--- src/rtl/inst_fetch.sv ---
// inst_fetch: program counter, req/ack instruction-memory reader and a small
// {pc, word} FIFO whose head feeds the decoder under a valid/ready handshake.
// Optional feature macro: INST_FETCH_REDIRECT_EN adds redirect_valid/redirect_pc
// and the DROP state; without it the fetch PC is strictly sequential.
module inst_fetch #(
  parameter logic [31:0] RESET_PC = 32'h0000_3000,
  parameter int unsigned DEPTH    = 2
) (
  input  logic        clk,
  input  logic        rst_n,
  output logic        imem_req,
  output logic [31:0] imem_addr,
  input  logic        imem_ack,
  input  logic [31:0] imem_rdata,
`ifdef INST_FETCH_REDIRECT_EN
  input  logic        redirect_valid,
  input  logic [31:0] redirect_pc,
`endif
  output logic        inst_valid,
  input  logic        inst_ready,
  output logic [31:0] inst,
  output logic [31:0] pc_out,
  output logic [5:0]  op,
  output logic [5:0]  funct
);

  localparam int AW  = $clog2(DEPTH);
  localparam int CW  = $clog2(DEPTH + 1);
  localparam int CW1 = CW + 1;
  localparam logic [CW:0] DEPTH_C = CW1'(DEPTH);
  localparam logic [CW:0] ONE_C   = CW1'(1);

  typedef enum logic [1:0] {
    IDLE = 2'd0,
    WAIT = 2'd1
`ifdef INST_FETCH_REDIRECT_EN
    ,
    DROP = 2'd2
`endif
  } state_e;

  state_e        state_q, state_d;
  logic [31:0]   fetch_pc_q, fetch_pc_d;
  logic [CW-1:0] count_q, count_d;
  logic [AW-1:0] wr_ptr_q, wr_ptr_d;
  logic [AW-1:0] rd_ptr_q, rd_ptr_d;
  logic [31:0]   fifo_pc_q   [DEPTH];
  logic [31:0]   fifo_word_q [DEPTH];

  logic          push;
  logic          pop;
  logic          redir;
  logic [31:0]   redir_tgt;
  logic [CW:0]   cnt_after_pop;

`ifdef INST_FETCH_REDIRECT_EN
  logic [31:0]   drop_addr_q;

  assign redir     = redirect_valid;
  assign redir_tgt = redirect_pc & 32'hFFFF_FFFC;
`else
  assign redir     = 1'b0;
  assign redir_tgt = 32'h0000_0000;
`endif

  assign inst_valid    = (count_q != '0);
  assign pop           = inst_valid & inst_ready;
  // A redirect flushes the FIFO, so an ack landing in the same cycle is dropped.
  assign push          = (state_q == WAIT) & imem_ack & ~redir;
  assign cnt_after_pop = {1'b0, count_q} - {{CW{1'b0}}, pop};

  // Next state, fetch PC and FIFO occupancy/pointers; a redirect overrides all.
  always_comb begin
    state_d    = state_q;
    fetch_pc_d = fetch_pc_q;
    count_d    = count_q;
    wr_ptr_d   = wr_ptr_q;
    rd_ptr_d   = rd_ptr_q;

    case (state_q)
      IDLE: begin
        if (redir || (cnt_after_pop < DEPTH_C)) state_d = WAIT;
      end
      WAIT: begin
        if (imem_ack) begin
          if (!redir) begin
            fetch_pc_d = fetch_pc_q + 32'd4;
            // Only keep requesting if the word just pushed still leaves room.
            state_d    = ((cnt_after_pop + ONE_C) < DEPTH_C) ? WAIT : IDLE;
          end
        end
`ifdef INST_FETCH_REDIRECT_EN
        else if (redir) begin
          state_d = DROP;
        end
`endif
      end
`ifdef INST_FETCH_REDIRECT_EN
      // The ack retires the abandoned access even if another redirect arrives.
      DROP: begin
        if (imem_ack) state_d = WAIT;
      end
`endif
      default: state_d = IDLE;
    endcase

    if (push) wr_ptr_d = wr_ptr_q + AW'(1);
    if (pop)  rd_ptr_d = rd_ptr_q + AW'(1);
    if (push && !pop)      count_d = count_q + CW'(1);
    else if (pop && !push) count_d = count_q - CW'(1);

    if (redir) begin
      fetch_pc_d = redir_tgt;
      count_d    = '0;
      wr_ptr_d   = '0;
      rd_ptr_d   = '0;
    end
  end

  // Control state; asynchronous reset drops imem_req immediately.
  always_ff @(posedge clk or negedge rst_n) begin
    if (!rst_n) begin
      state_q    <= IDLE;
      fetch_pc_q <= RESET_PC;
      count_q    <= '0;
      wr_ptr_q   <= '0;
      rd_ptr_q   <= '0;
    end else begin
      state_q    <= state_d;
      fetch_pc_q <= fetch_pc_d;
      count_q    <= count_d;
      wr_ptr_q   <= wr_ptr_d;
      rd_ptr_q   <= rd_ptr_d;
    end
  end

  // FIFO storage; contents are qualified by count, so no reset is needed.
  always_ff @(posedge clk) begin
    if (push) begin
      fifo_pc_q[wr_ptr_q]   <= fetch_pc_q;
      fifo_word_q[wr_ptr_q] <= imem_rdata;
    end
  end

`ifdef INST_FETCH_REDIRECT_EN
  // Remember the address of the access being abandoned so it stays on the bus.
  always_ff @(posedge clk or negedge rst_n) begin
    if (!rst_n) begin
      drop_addr_q <= RESET_PC;
    end else if ((state_q == WAIT) && redir && !imem_ack) begin
      drop_addr_q <= fetch_pc_q;
    end
  end

  assign imem_addr = (state_q == DROP) ? drop_addr_q : fetch_pc_q;
`else
  assign imem_addr = fetch_pc_q;
`endif

  assign imem_req = (state_q != IDLE);

  assign inst   = inst_valid ? fifo_word_q[rd_ptr_q] : 32'h0000_0000;
  assign pc_out = inst_valid ? fifo_pc_q[rd_ptr_q]   : 32'h0000_0000;
  assign op     = inst[31:26];
  assign funct  = inst[5:0];

endmodule

--- config.mk ---
export PLATFORM = ihp-sg13g2
export DESIGN_NAME = inst_fetch
export DESIGN_NICKNAME = d
export VERILOG_FILES = /design/src/rtl/inst_fetch.sv
export SDC_FILE = /design/constraint.sdc
export NUM_CORES = 1
export LEC_CHECK = 0
export BUFFER_PORTS_ARGS = -buffer_cell sg13g2_buf_1
export CAP_MARGIN = 30
export CORE_ASPECT_RATIO = 0.5
export CORE_MARGIN = 20
export CORE_UTILIZATION = 60
export CTS_CLUSTER_DIAMETER = 100
export CTS_CLUSTER_SIZE = 7
export DETAILED_ROUTE_END_ITERATION = 8
export HOLD_SLACK_MARGIN = 0.05
export PLACE_DENSITY_LB_ADDON = 0.25
export SYNTH_ARGS = -nofsm -noshare
export SYNTH_HDL_FRONTEND = slang
export SYNTH_SLANG_ARGS = --single-unit
--- constraint.sdc ---
create_clock -name clk -period 3.1 [get_ports clk]
set_input_delay 0.155 -clock clk [delete_from_list [all_inputs] [get_ports clk]]
set_output_delay 0.155 -clock clk [all_outputs]
set_load 0.05 [all_outputs]
==> flow_metrics.tcl, run 1 <==
set metrics [dict create \
    synth_common_cells "159 x dfrbpq_1, 121 x mux2_1, 73 x nand2_1" \
    ys_ff_latch 159 \
    die_y_um 145 \
    cp.arrival_ns 1.89 \
    drv_cap 0 \
    antenna_found_initial 0 \
    grt_overflow 0 \
    ys_seq_area_share_pct 58.4 \
    cts.sinks 159 \
    drv_slew 0 \
    tap_cells 0 \
    synth_top_area_cell "dfrbpq_1" \
    drt-initial-drc-count 213 \
    yosys_most_used_dff "dfrbpq_1" \
    timing.rr.start "state_q[0]$_DFFE_PN0P_" \
    diodes 0 \
    worstSetupPathType "flop to primary output" \
    synth_cell_types 29 \
    rows 27 \
    holdPathEnd "rd_ptr_q$_DFFE_PN0P_" \
    dpl.hpwl_mm 17.8 \
    nets 1014 \
    power_density_nw_per_um2 502 \
    cts_setup_buffers 0 \
    r2r_cells 5 \
    cts_buffers 49 \
    routed_wl_mm 25.1 \
    p_leak_uw 0.410 \
    finalSetupViolations 0 \
    clkTransAtPathRegs_ns 0.02 \
    yosys_warnings 1 \
    vias 5280 \
    max_slew_margin_pct 83.5 \
    die-area_sq_um 36500 \
    violations "fanout limit" \
    hp-class "primary input to flop" \
    wl_per_cell_um 25.7 \
    endpoint_kind "primary output" \
    firstDrtPassIters 6 \
    max_freq_mhz 489 \
    clockRootBuffer "buf_8" \
    min_from "inst_ready" \
    dp_cells 895 \
    drive_gt1_share_pct 5.42 \
    worst_pin_slew_ns 0.414 \
    netlist_area_sq_um 13300 \
    syn-instance-count 639 \
    port_buffers 141 \
    ant_nets 0 \
    status "finished with violations" \
    crit_fanout 8 \
    grt.total_usage_pct 9.06 \
    holdPathStages 4 \
    drv_fanout 1 \
    grt_pass1_vias 5593 \
    coreArea_sq_um 21500 \
    final_cells 977 \
    via_per_inst 5.40 \
    synth_top_cell_area_share_pct 58.4 \
    finalCriticalPeriod_ns 2.04 \
    clockBufferDepth 3 \
    start_util_pct 62.1 \
    crit_required_ns 2.94 \
    route.detailed.drc 0 \
    fin_crit_sh_pct 65.9 \
    rrSetupSlack_ns 1.43 \
    grt_max_degree 17 \
    hold_violations 0 \
    clk_latency_ns 0.37 \
    place_congestion 0.499 \
    syn_avg_cell_area_sq_um 20.9 \
    dieWidth_um 251 \
    synth_area_leaders "dfrbpq_1 58%, mux2_1 16%, a21oi_1 4.4%" \
    rsz0062_at_grt "no" \
    skew_ns 0.00764 \
    setup_tns_ns 0 \
    hold_ws_ns 0.0664 \
    timing.rr.end "imem_addr[26]$_DFFE_PN0P_" \
    htree_levels 5 \
    syn2layout_area_growth_pct 28.3 \
    pin_count 146 \
    yosysMostFrequentCell "dfrbpq_1" \
    ir_worst_vdd_mv 6.92 \
    grt_pass1_wl_mm 38.6 \
    critPathLaunchType "flop" \
    cts_tree "built" \
]
final cells by class:
class / instances / area (sq um)
inverters: 6 / 32.7
clock inverters: 1 / 5.44
tie cells: 128 / 929
clock buffers: 49 / 1500
repair buffers: 226 / 1930
fillers: 780 / 4360
flip-flops and latches: 159 / 7790
multi-input cells: 408 / 4910
where the power goes:
part	internal, uW	switching [uW]	total (uW)
combinational	928	1650	2580
clock	1530	678	2210
sequential	3560	240	3800
registers in the layout (all words and copies together) (netlist names):
name	flops
rd_ptr_q	1
state_q	1
fifo_word_q	64
fifo_pc_q	60
count_q	2
imem_addr	30
wr_ptr_q	1
worst max path at each step:
stage,start,endpoint,slack (ns),cells after the start
after floorplan,rd_ptr_q$_DFFE_PN0P_,inst[1],1.66,6
after global placement,imem_ack,imem_addr[23]$_DFFE_PN0P_,1.56,6
after detailed placement,imem_ack,imem_addr[25]$_DFFE_PN0P_,1.46,6
after CTS,rd_ptr_q$_DFFE_PN0P_,op[0],1.09,8
after global routing,rd_ptr_q$_DFFE_PN0P_,op[1],0.92,8
final,rd_ptr_q$_DFFE_PN0P_,op[1],1.06,8
layout by cell type (no fill, tap or decap), drive strengths merged:
master,n
nor2b,1
nand3b,1
nor3,1
nand2b,64
tielo,4
tiehi,124
nor4,3
or2,1
a21oi,64
nor2,7
dfrbpq,159
mux2,121
buf,243
xnor2,27
and3,3
inv,7
nand2,74
dlygate4sd3,32
and2,4
nand4,14
nand3,9
xor2,6
and4,1
o21ai,7
what timing repair did:
action | CTS | global route
endpoints found under the hold margin | 64 | 0
resized for setup | 0 | 0
endpoints found under the setup margin | 0 | 0
hold buffers | 32 | 0
per-layer routing:
metal   GRT usage [%]  routed length [um]  part of all wire [%]
Metal2           23.3               14200                    56
Metal3           13.6               10400                    41
Metal4          0.334                 562                   2.2
Metal5              0                   0                     0
critical path, stage by stage, from the launching register on:
cell and delay [ns]:
dfrbpq_1 0.22, buf_1 0.15, buf_1 0.17, buf_1 0.18
buf_1 0.18, buf_1 0.17, nand2_1 0.09, a21oi_1 0.12
buf_1 0.24
cell families after synthesis:
| kind of cell | synth area share (%) |
|---|---|
| AOI/OAI and AO/OA | 4.83 |
| muxes | 16.5 |
| xor gates and xnor gates | 3.59 |
| other | 0.109 |
| and+or+nand+nor | 11.9 |
| buffers and inverters | 4.64 |
| DFF | 58.4 |
metrics by stage:
stage	utilization, %	total power, uW	worst slack [ns]	instance area [sq um]
2_1_floorplan	-	5780	1.66	14200
3_3_place_gp	70.2	6290	1.56	15100
3_5_place_dp	70.2	6340	1.46	15100
4_1_cts	79.7	8600	1.09	17100
5_1_grt	79.7	8920	0.924	17100
6_report	79.7	8590	1.06	17100
No activity file was read; power rests on OpenSTA's default activity.
==> run 2: changes to the inputs <==
- CORE_UTILIZATION: 60 -> 56
- clock period: 3.1 -> 1.9 ns (I/O delays scaled with it)
==> run 2 against run 1 <==
  * Final cell count rose by 0.92%
  * Combinational power rose by 64%
  * Highest routed layer unchanged
  * Critical path type unchanged
  * Total power up 63%
  * Setup slack worse by 0.81 ns
  * Clock power rose by 63%
  * Count of clock-buffer cells in the layout stayed put
  * Sequential power increased by 63%
  * Critical endpoint is now funct[3]
  * First-iteration DRC count is 4.7% lower
  * The run still ends with fanout limit unresolved
  * Worst hold slack better by 0.22 ns
  * Global-route usage is 0.34 points lower
==> flow_metrics.tcl, run 2 (same netlist as run 1, synthesis figures left out) <==
set metrics [dict create \
    r2r_cells 5 \
    syn2layout_area_growth_pct 29.0 \
    cts_resized 0 \
    nets 1023 \
    die-area_sq_um 38500 \
    max_slew_margin_pct 83.4 \
    clockRootBuffer "buf_8" \
    p_total_uw 14000 \
    firstDrtPassIters 4 \
    die_y_um 149 \
    dp_cells 901 \
    place_congestion 0.496 \
    finalCriticalPeriod_ns 1.66 \
    max_freq_mhz 604 \
    cts_tree "built" \
    finalSetupViolations 0 \
    ir_worst_vdd_mv 9.63 \
    drive_gt1_share_pct 5.88 \
    vias 5343 \
    largest_reg_flops 64 \
    port_buffers 141 \
    wl_per_cell_um 25.7 \
    clkTransAtPathRegs_ns 0.03 \
    via_per_inst 5.42 \
    nFillCells 929 \
    diodes 0 \
    power_density_nw_per_um2 815 \
    top_register "fifo_word_q" \
    grt_pass1_wl_mm 39.2 \
    dpl.hpwl_mm 18.5 \
    grt_max_degree 17 \
    cts.sinks 159 \
    hold_violations 0 \
    ant_nets 0 \
    grt.total_usage_pct 8.72 \
    tap_cells 0 \
    endpoint_kind "primary output" \
    setup_tns_ns 0 \
    drv_slew 0 \
    holdPathStages 2 \
    layout_commonest_cell "buf_1" \
    worst_pin_slew_ns 0.416 \
    cp.arrival_ns 1.56 \
    coreArea_sq_um 23100 \
    antenna_found_initial 0 \
    route.detailed.drc 0 \
    htree_levels 5 \
    mostFrequentLayoutCells "195 x buf_1, 159 x dfrbpq_1, 124 x tiehi" \
    clockBufferDepth 3 \
    skew_ns 0.00772 \
    cp_common_cell "buf_1" \
    dieWidth_um 258 \
    worstSetupPathType "flop to primary output" \
    crit_required_ns 1.80 \
    timing.critical_path.slowest_stage_cell "dfrbpq_1" \
    drv_fanout 1 \
    violations "fanout limit" \
    final_cells 986 \
    start_util_pct 57.8 \
    cts_buffers 49 \
    status "finished with violations" \
    cts.hold.buffers_added 35 \
    rows 28 \
    rsz0062_at_grt "no" \
    crit_chain "nor2_1 > buf_1 > buf_2 > buf_1 > a21oi_1 > buf_1" \
    p_leak_uw 0.503 \
    clk_latency_ns 0.37 \
    grt_overflow 0 \
    cts_setup_buffers 0 \
    slowest_delay_ns 0.23 \
    drv_cap 0 \
    drt-initial-drc-count 203 \
    grt_pass1_vias 5699 \
    crit_fanout 8 \
    fin_crit_sh_pct 87.2 \
    hp-class "flop to flop" \
    critPathLaunchType "flop" \
    routed_wl_mm 25.3 \
    pin_count 146 \
]
## run 2: cell types whose count changed in the layout (fill, tap and decap cells not counted)
| cell | delta |
|---|---|
| buf_2 | +5 |
| dlygate4sd3_1 | +3 |
| buf_1 | +1 |
## run 2: metrics by stage
stage	setup WS [ns]	utilization (%)	hold slack, ns	cell area (sq um)
3_3_place_gp	0.574	65.6	0.274	15100
3_5_place_dp	0.495	65.6	0.279	15100
2_1_floorplan	0.520	-	0.192	14200
4_1_cts	0.216	74.6	0.273	17200
6_report	0.244	74.6	0.289	17200
5_1_grt	0.0956	74.6	0.274	17200
## run 2: worst paths after layout
| kind | from | to | slack [ns] |
|---|---|---|---|
| min in group asynchronous | rst_n | imem_addr[17]$_DFFE_PN0P_ | 0.40 |
| setup / recovery | count_q[1]$_DFFE_PN0P_ | funct[3] | 0.24 |
| setup reg to reg | state_q[0]$_DFFE_PN0P_ | imem_addr[23]$_DFFE_PN0P_ | 0.45 |
| hold reg to reg | fifo_pc_q[1][4]$_DFFE_PP_ | fifo_pc_q[1][4]$_DFFE_PP_ | 0.29 |
| max in group asynchronous | rst_n | imem_addr[9]$_DFFE_PN0P_ | 1.01 |
| hold / removal | fifo_pc_q[1][4]$_DFFE_PP_ | fifo_pc_q[1][4]$_DFFE_PP_ | 0.29 |
## run 2: critical path, delay by kind of cell (launching register included)
kind | cells | cell delay [ns]
AO/OA/AOI/OAI | 1 | 0.08
buffers and inverters | 4 | 0.71
flip-flops | 1 | 0.23
AND/OR/NAND/NOR | 1 | 0.17
## run 2: area by class of cell
class	instances	area (sq um)	area share, %
Sequential cell	159	7790	45.3
Clock buffer	49	1500	8.74
Timing Repair Buffer	235	2030	11.8
Inverter	6	32.7	0.190
Multi-Input combinational cell	408	4910	28.5
Clock inverter	1	5.44	0.0316
Tie cell	128	929	5.40
## run 2: power by group
part,switching [uW],internal (uW)
logic,2680,1540
registers,396,5800
clock network,1100,2490
total,4180,9840
## run 2: layer usage
layer   vias up  wire, um  GRT usage, %
Metal5        -         0             0
Metal4        0       286             0
Metal3       62     10300          13.0
Metal2     2439     14700          23.1
Metal1     2842         -             -
==> run 3: changes to the inputs <==
- CORE_UTILIZATION: 56 -> 57
- CTS_BUF_LIST: not set -> sg13g2_buf_4
==> run 3 against run 2 <==
  * The flow still finishes with violations (fanout limit)
  * Sequential share of layout area increased by 2.1 points
  * Design area decreased by 4.5%
  * Count of clock-buffer cells in the layout is the same
  * Non-clock buffer count fell by 1
  * Register-to-register slack improved by 0.05 ns
  * Final cell count is 0.10% lower
  * Maximum frequency decreased by 4.7%
  * Sequential cell count did not move
  * Sequential power about the same
  * Wire length decreased by 1.4%
  * Worst hold slack worse by 0.0079 ns
==> flow_metrics.tcl, run 3 (same netlist as run 1, synthesis figures left out) <==
set metrics [dict create \
    grt_max_degree 17 \
    timing.rr.start "state_q[0]$_DFFE_PN0P_" \
    pin_count 146 \
    grt.busiest_layer "Metal2" \
    start_util_pct 60.5 \
    clockRootBuffer "buf_4" \
    ir_worst_vdd_mv 6.12 \
    status "finished with violations" \
    clockBufferDepth 3 \
    rows 27 \
    routed_wl_mm 25.0 \
    fin_crit_sh_pct 91.5 \
    clk_latency_ns 0.39 \
    largest_reg_flops 64 \
    violations "fanout limit" \
    syn2layout_area_growth_pct 23.2 \
    hold_violations 0 \
    skew_ns 0.0110 \
    grt.metal4_usage_pct 0 \
    cts_resized 0 \
    vias 5289 \
    dpl.hpwl_mm 18.6 \
    antenna_found_initial 0 \
    clkTransAtPathRegs_ns 0.04 \
    die-area_sq_um 38000 \
    timing.rr.end "imem_addr[27]$_DFFE_PN0P_" \
    crit_required_ns 1.80 \
    grt.total_usage_pct 8.70 \
    rsz0062_at_grt "no" \
    switching_power_uw 3920 \
    rrSetupSlack_ns 0.50 \
    r2r_cells 5 \
    drive_gt1_share_pct 6.50 \
    grt_overflow 0 \
    cts_tree "built" \
    holdPathEnd "fifo_word_q[0][3]$_DFFE_PP_" \
    p_comb_share_pct 34.9 \
    hp-class "primary input to flop" \
    grtUsagemetal2_pct 22.9 \
    tap_cells 0 \
    max_slew_margin_pct 82.9 \
    cts_buffers 49 \
    drv_slew 0 \
    htree_levels 5 \
    power_density_nw_per_um2 744 \
    port_buffers 141 \
    worst_pin_slew_ns 0.429 \
    pwr-share-seq_pct 50.6 \
    cp.arrival_ns 1.64 \
    grt_pass1_wl_mm 38.7 \
    finalSetupViolations 0 \
    cts_setup_buffers 0 \
    finalCriticalPeriod_ns 1.74 \
    nets 1022 \
    place_congestion 0.494 \
    max_freq_mhz 575 \
    grtUsagemetal3_pct 13.0 \
    via_per_inst 5.37 \
    coreArea_sq_um 22000 \
    die_y_um 148 \
    worstSetupPathType "flop to primary output" \
    drv_fanout 1 \
    diodes 0 \
    drv_cap 0 \
    dieWidth_um 256 \
    nFillCells 920 \
    ant_nets 0 \
    p_leak_uw 0.455 \
    sw_frac_of_total_pct 32.1 \
    firstDrtPassIters 4 \
    critPathLaunchType "flop" \
    holdPathStages 3 \
    drt-initial-drc-count 244 \
    mostFrequentLayoutCells "188 x buf_1, 159 x dfrbpq_1, 124 x tiehi" \
    setup_slack_ns 0.161 \
    cts.sinks 159 \
    route.detailed.drc 0 \
    internal_power_uw 8300 \
    p_clk_share_pct 14.5 \
    post-place-ws_ns 0.517 \
    endpoint_kind "primary output" \
    setup_tns_ns 0 \
    grt_pass1_vias 5684 \
    crit_fanout 8 \
    min_from "imem_rdata[3]" \
    layout_commonest_cell "buf_1" \
    top_register "fifo_word_q" \
    wl_per_cell_um 25.4 \
]
run 3: cell types whose count changed in the layout (fill, tap and decap cells not counted):
cell / change
buf_1: -7
buf_16: -16
buf_2: +3
buf_4: +52
buf_8: -33
run 3: critical path: stages, from the launching register on:
cell and delay, ns:
dfrbpq_1 0.23, nor2_1 0.36, buf_4 0.25, buf_2 0.14
a21oi_1 0.07, buf_1 0.21
run 3: cell type report:
cell class	instances	area [sq um]	share of cell area, %
clock inverter	1	5.44	0.0331
clock buffer	49	711	4.33
inverter	6	32.7	0.199
timing repair buffer	234	2050	12.5
sequential	159	7790	47.4
tie	128	929	5.65
multi-input combinational	408	4910	29.9
run 3: per-layer routing:
| layer | share of wire (%) | wire length (um) |
|---|---|---|
| Metal4 | 1.9 | 483 |
| Metal5 | 0 | 0 |
| Metal2 | 57 | 14200 |
| Metal3 | 41 | 10300 |
run 3: power by group through the flow:
stage	combinational, uW	sequential, uW	clock (uW)
final	4260	6180	1770
after floorplan	3240	6190	0
after detailed placement	4210	6230	0
after global routing	4560	6250	1930
after global placement	4150	6190	0
after CTS	4280	6180	1790
run 3: how the worst max path moves through the flow:
stage | to | start | slack, ns | cells past startpoint
after global placement | imem_addr[15]$_DFFE_PN0P_ | state_q[0]$_DFFE_PN0P_ | 0.60 | 5
after floorplan | inst[1] | rd_ptr_q$_DFFE_PN0P_ | 0.52 | 6
after detailed placement | imem_addr[27]$_DFFE_PN0P_ | state_q[0]$_DFFE_PN0P_ | 0.52 | 5
after CTS | pc_out[24] | rd_ptr_q$_DFFE_PN0P_ | 0.14 | 6
final | inst[26] | count_q[1]$_DFFE_PN0P_ | 0.16 | 5
after global routing | pc_out[24] | rd_ptr_q$_DFFE_PN0P_ | 0.006 | 6
run 3: through the flow:
| step | hold WS [ns] | cell area (sq um) | instances | power [uW] | utilization (%) |
|---|---|---|---|---|---|
| 2_1_floorplan | 0.192 | 14200 | 765 | 9430 | - |
| 3_3_place_gp | 0.273 | 15100 | 900 | 10300 | 68.7 |
| 3_5_place_dp | 0.275 | 15100 | 900 | 10400 | 68.7 |
| 4_1_cts | 0.254 | 16400 | 985 | 12200 | 74.5 |
| 5_1_grt | 0.249 | 16400 | 985 | 12700 | 74.5 |
| 6_report | 0.281 | 16400 | 985 | 12200 | 74.5 |
run 3: what timing repair did:
| item | in CTS | in global routing |
|---|---|---|
| hold buffers | 35 | 0 |
| hold endpoints to repair | 75 | 0 |
| setup endpoints to repair | 0 | 0 |
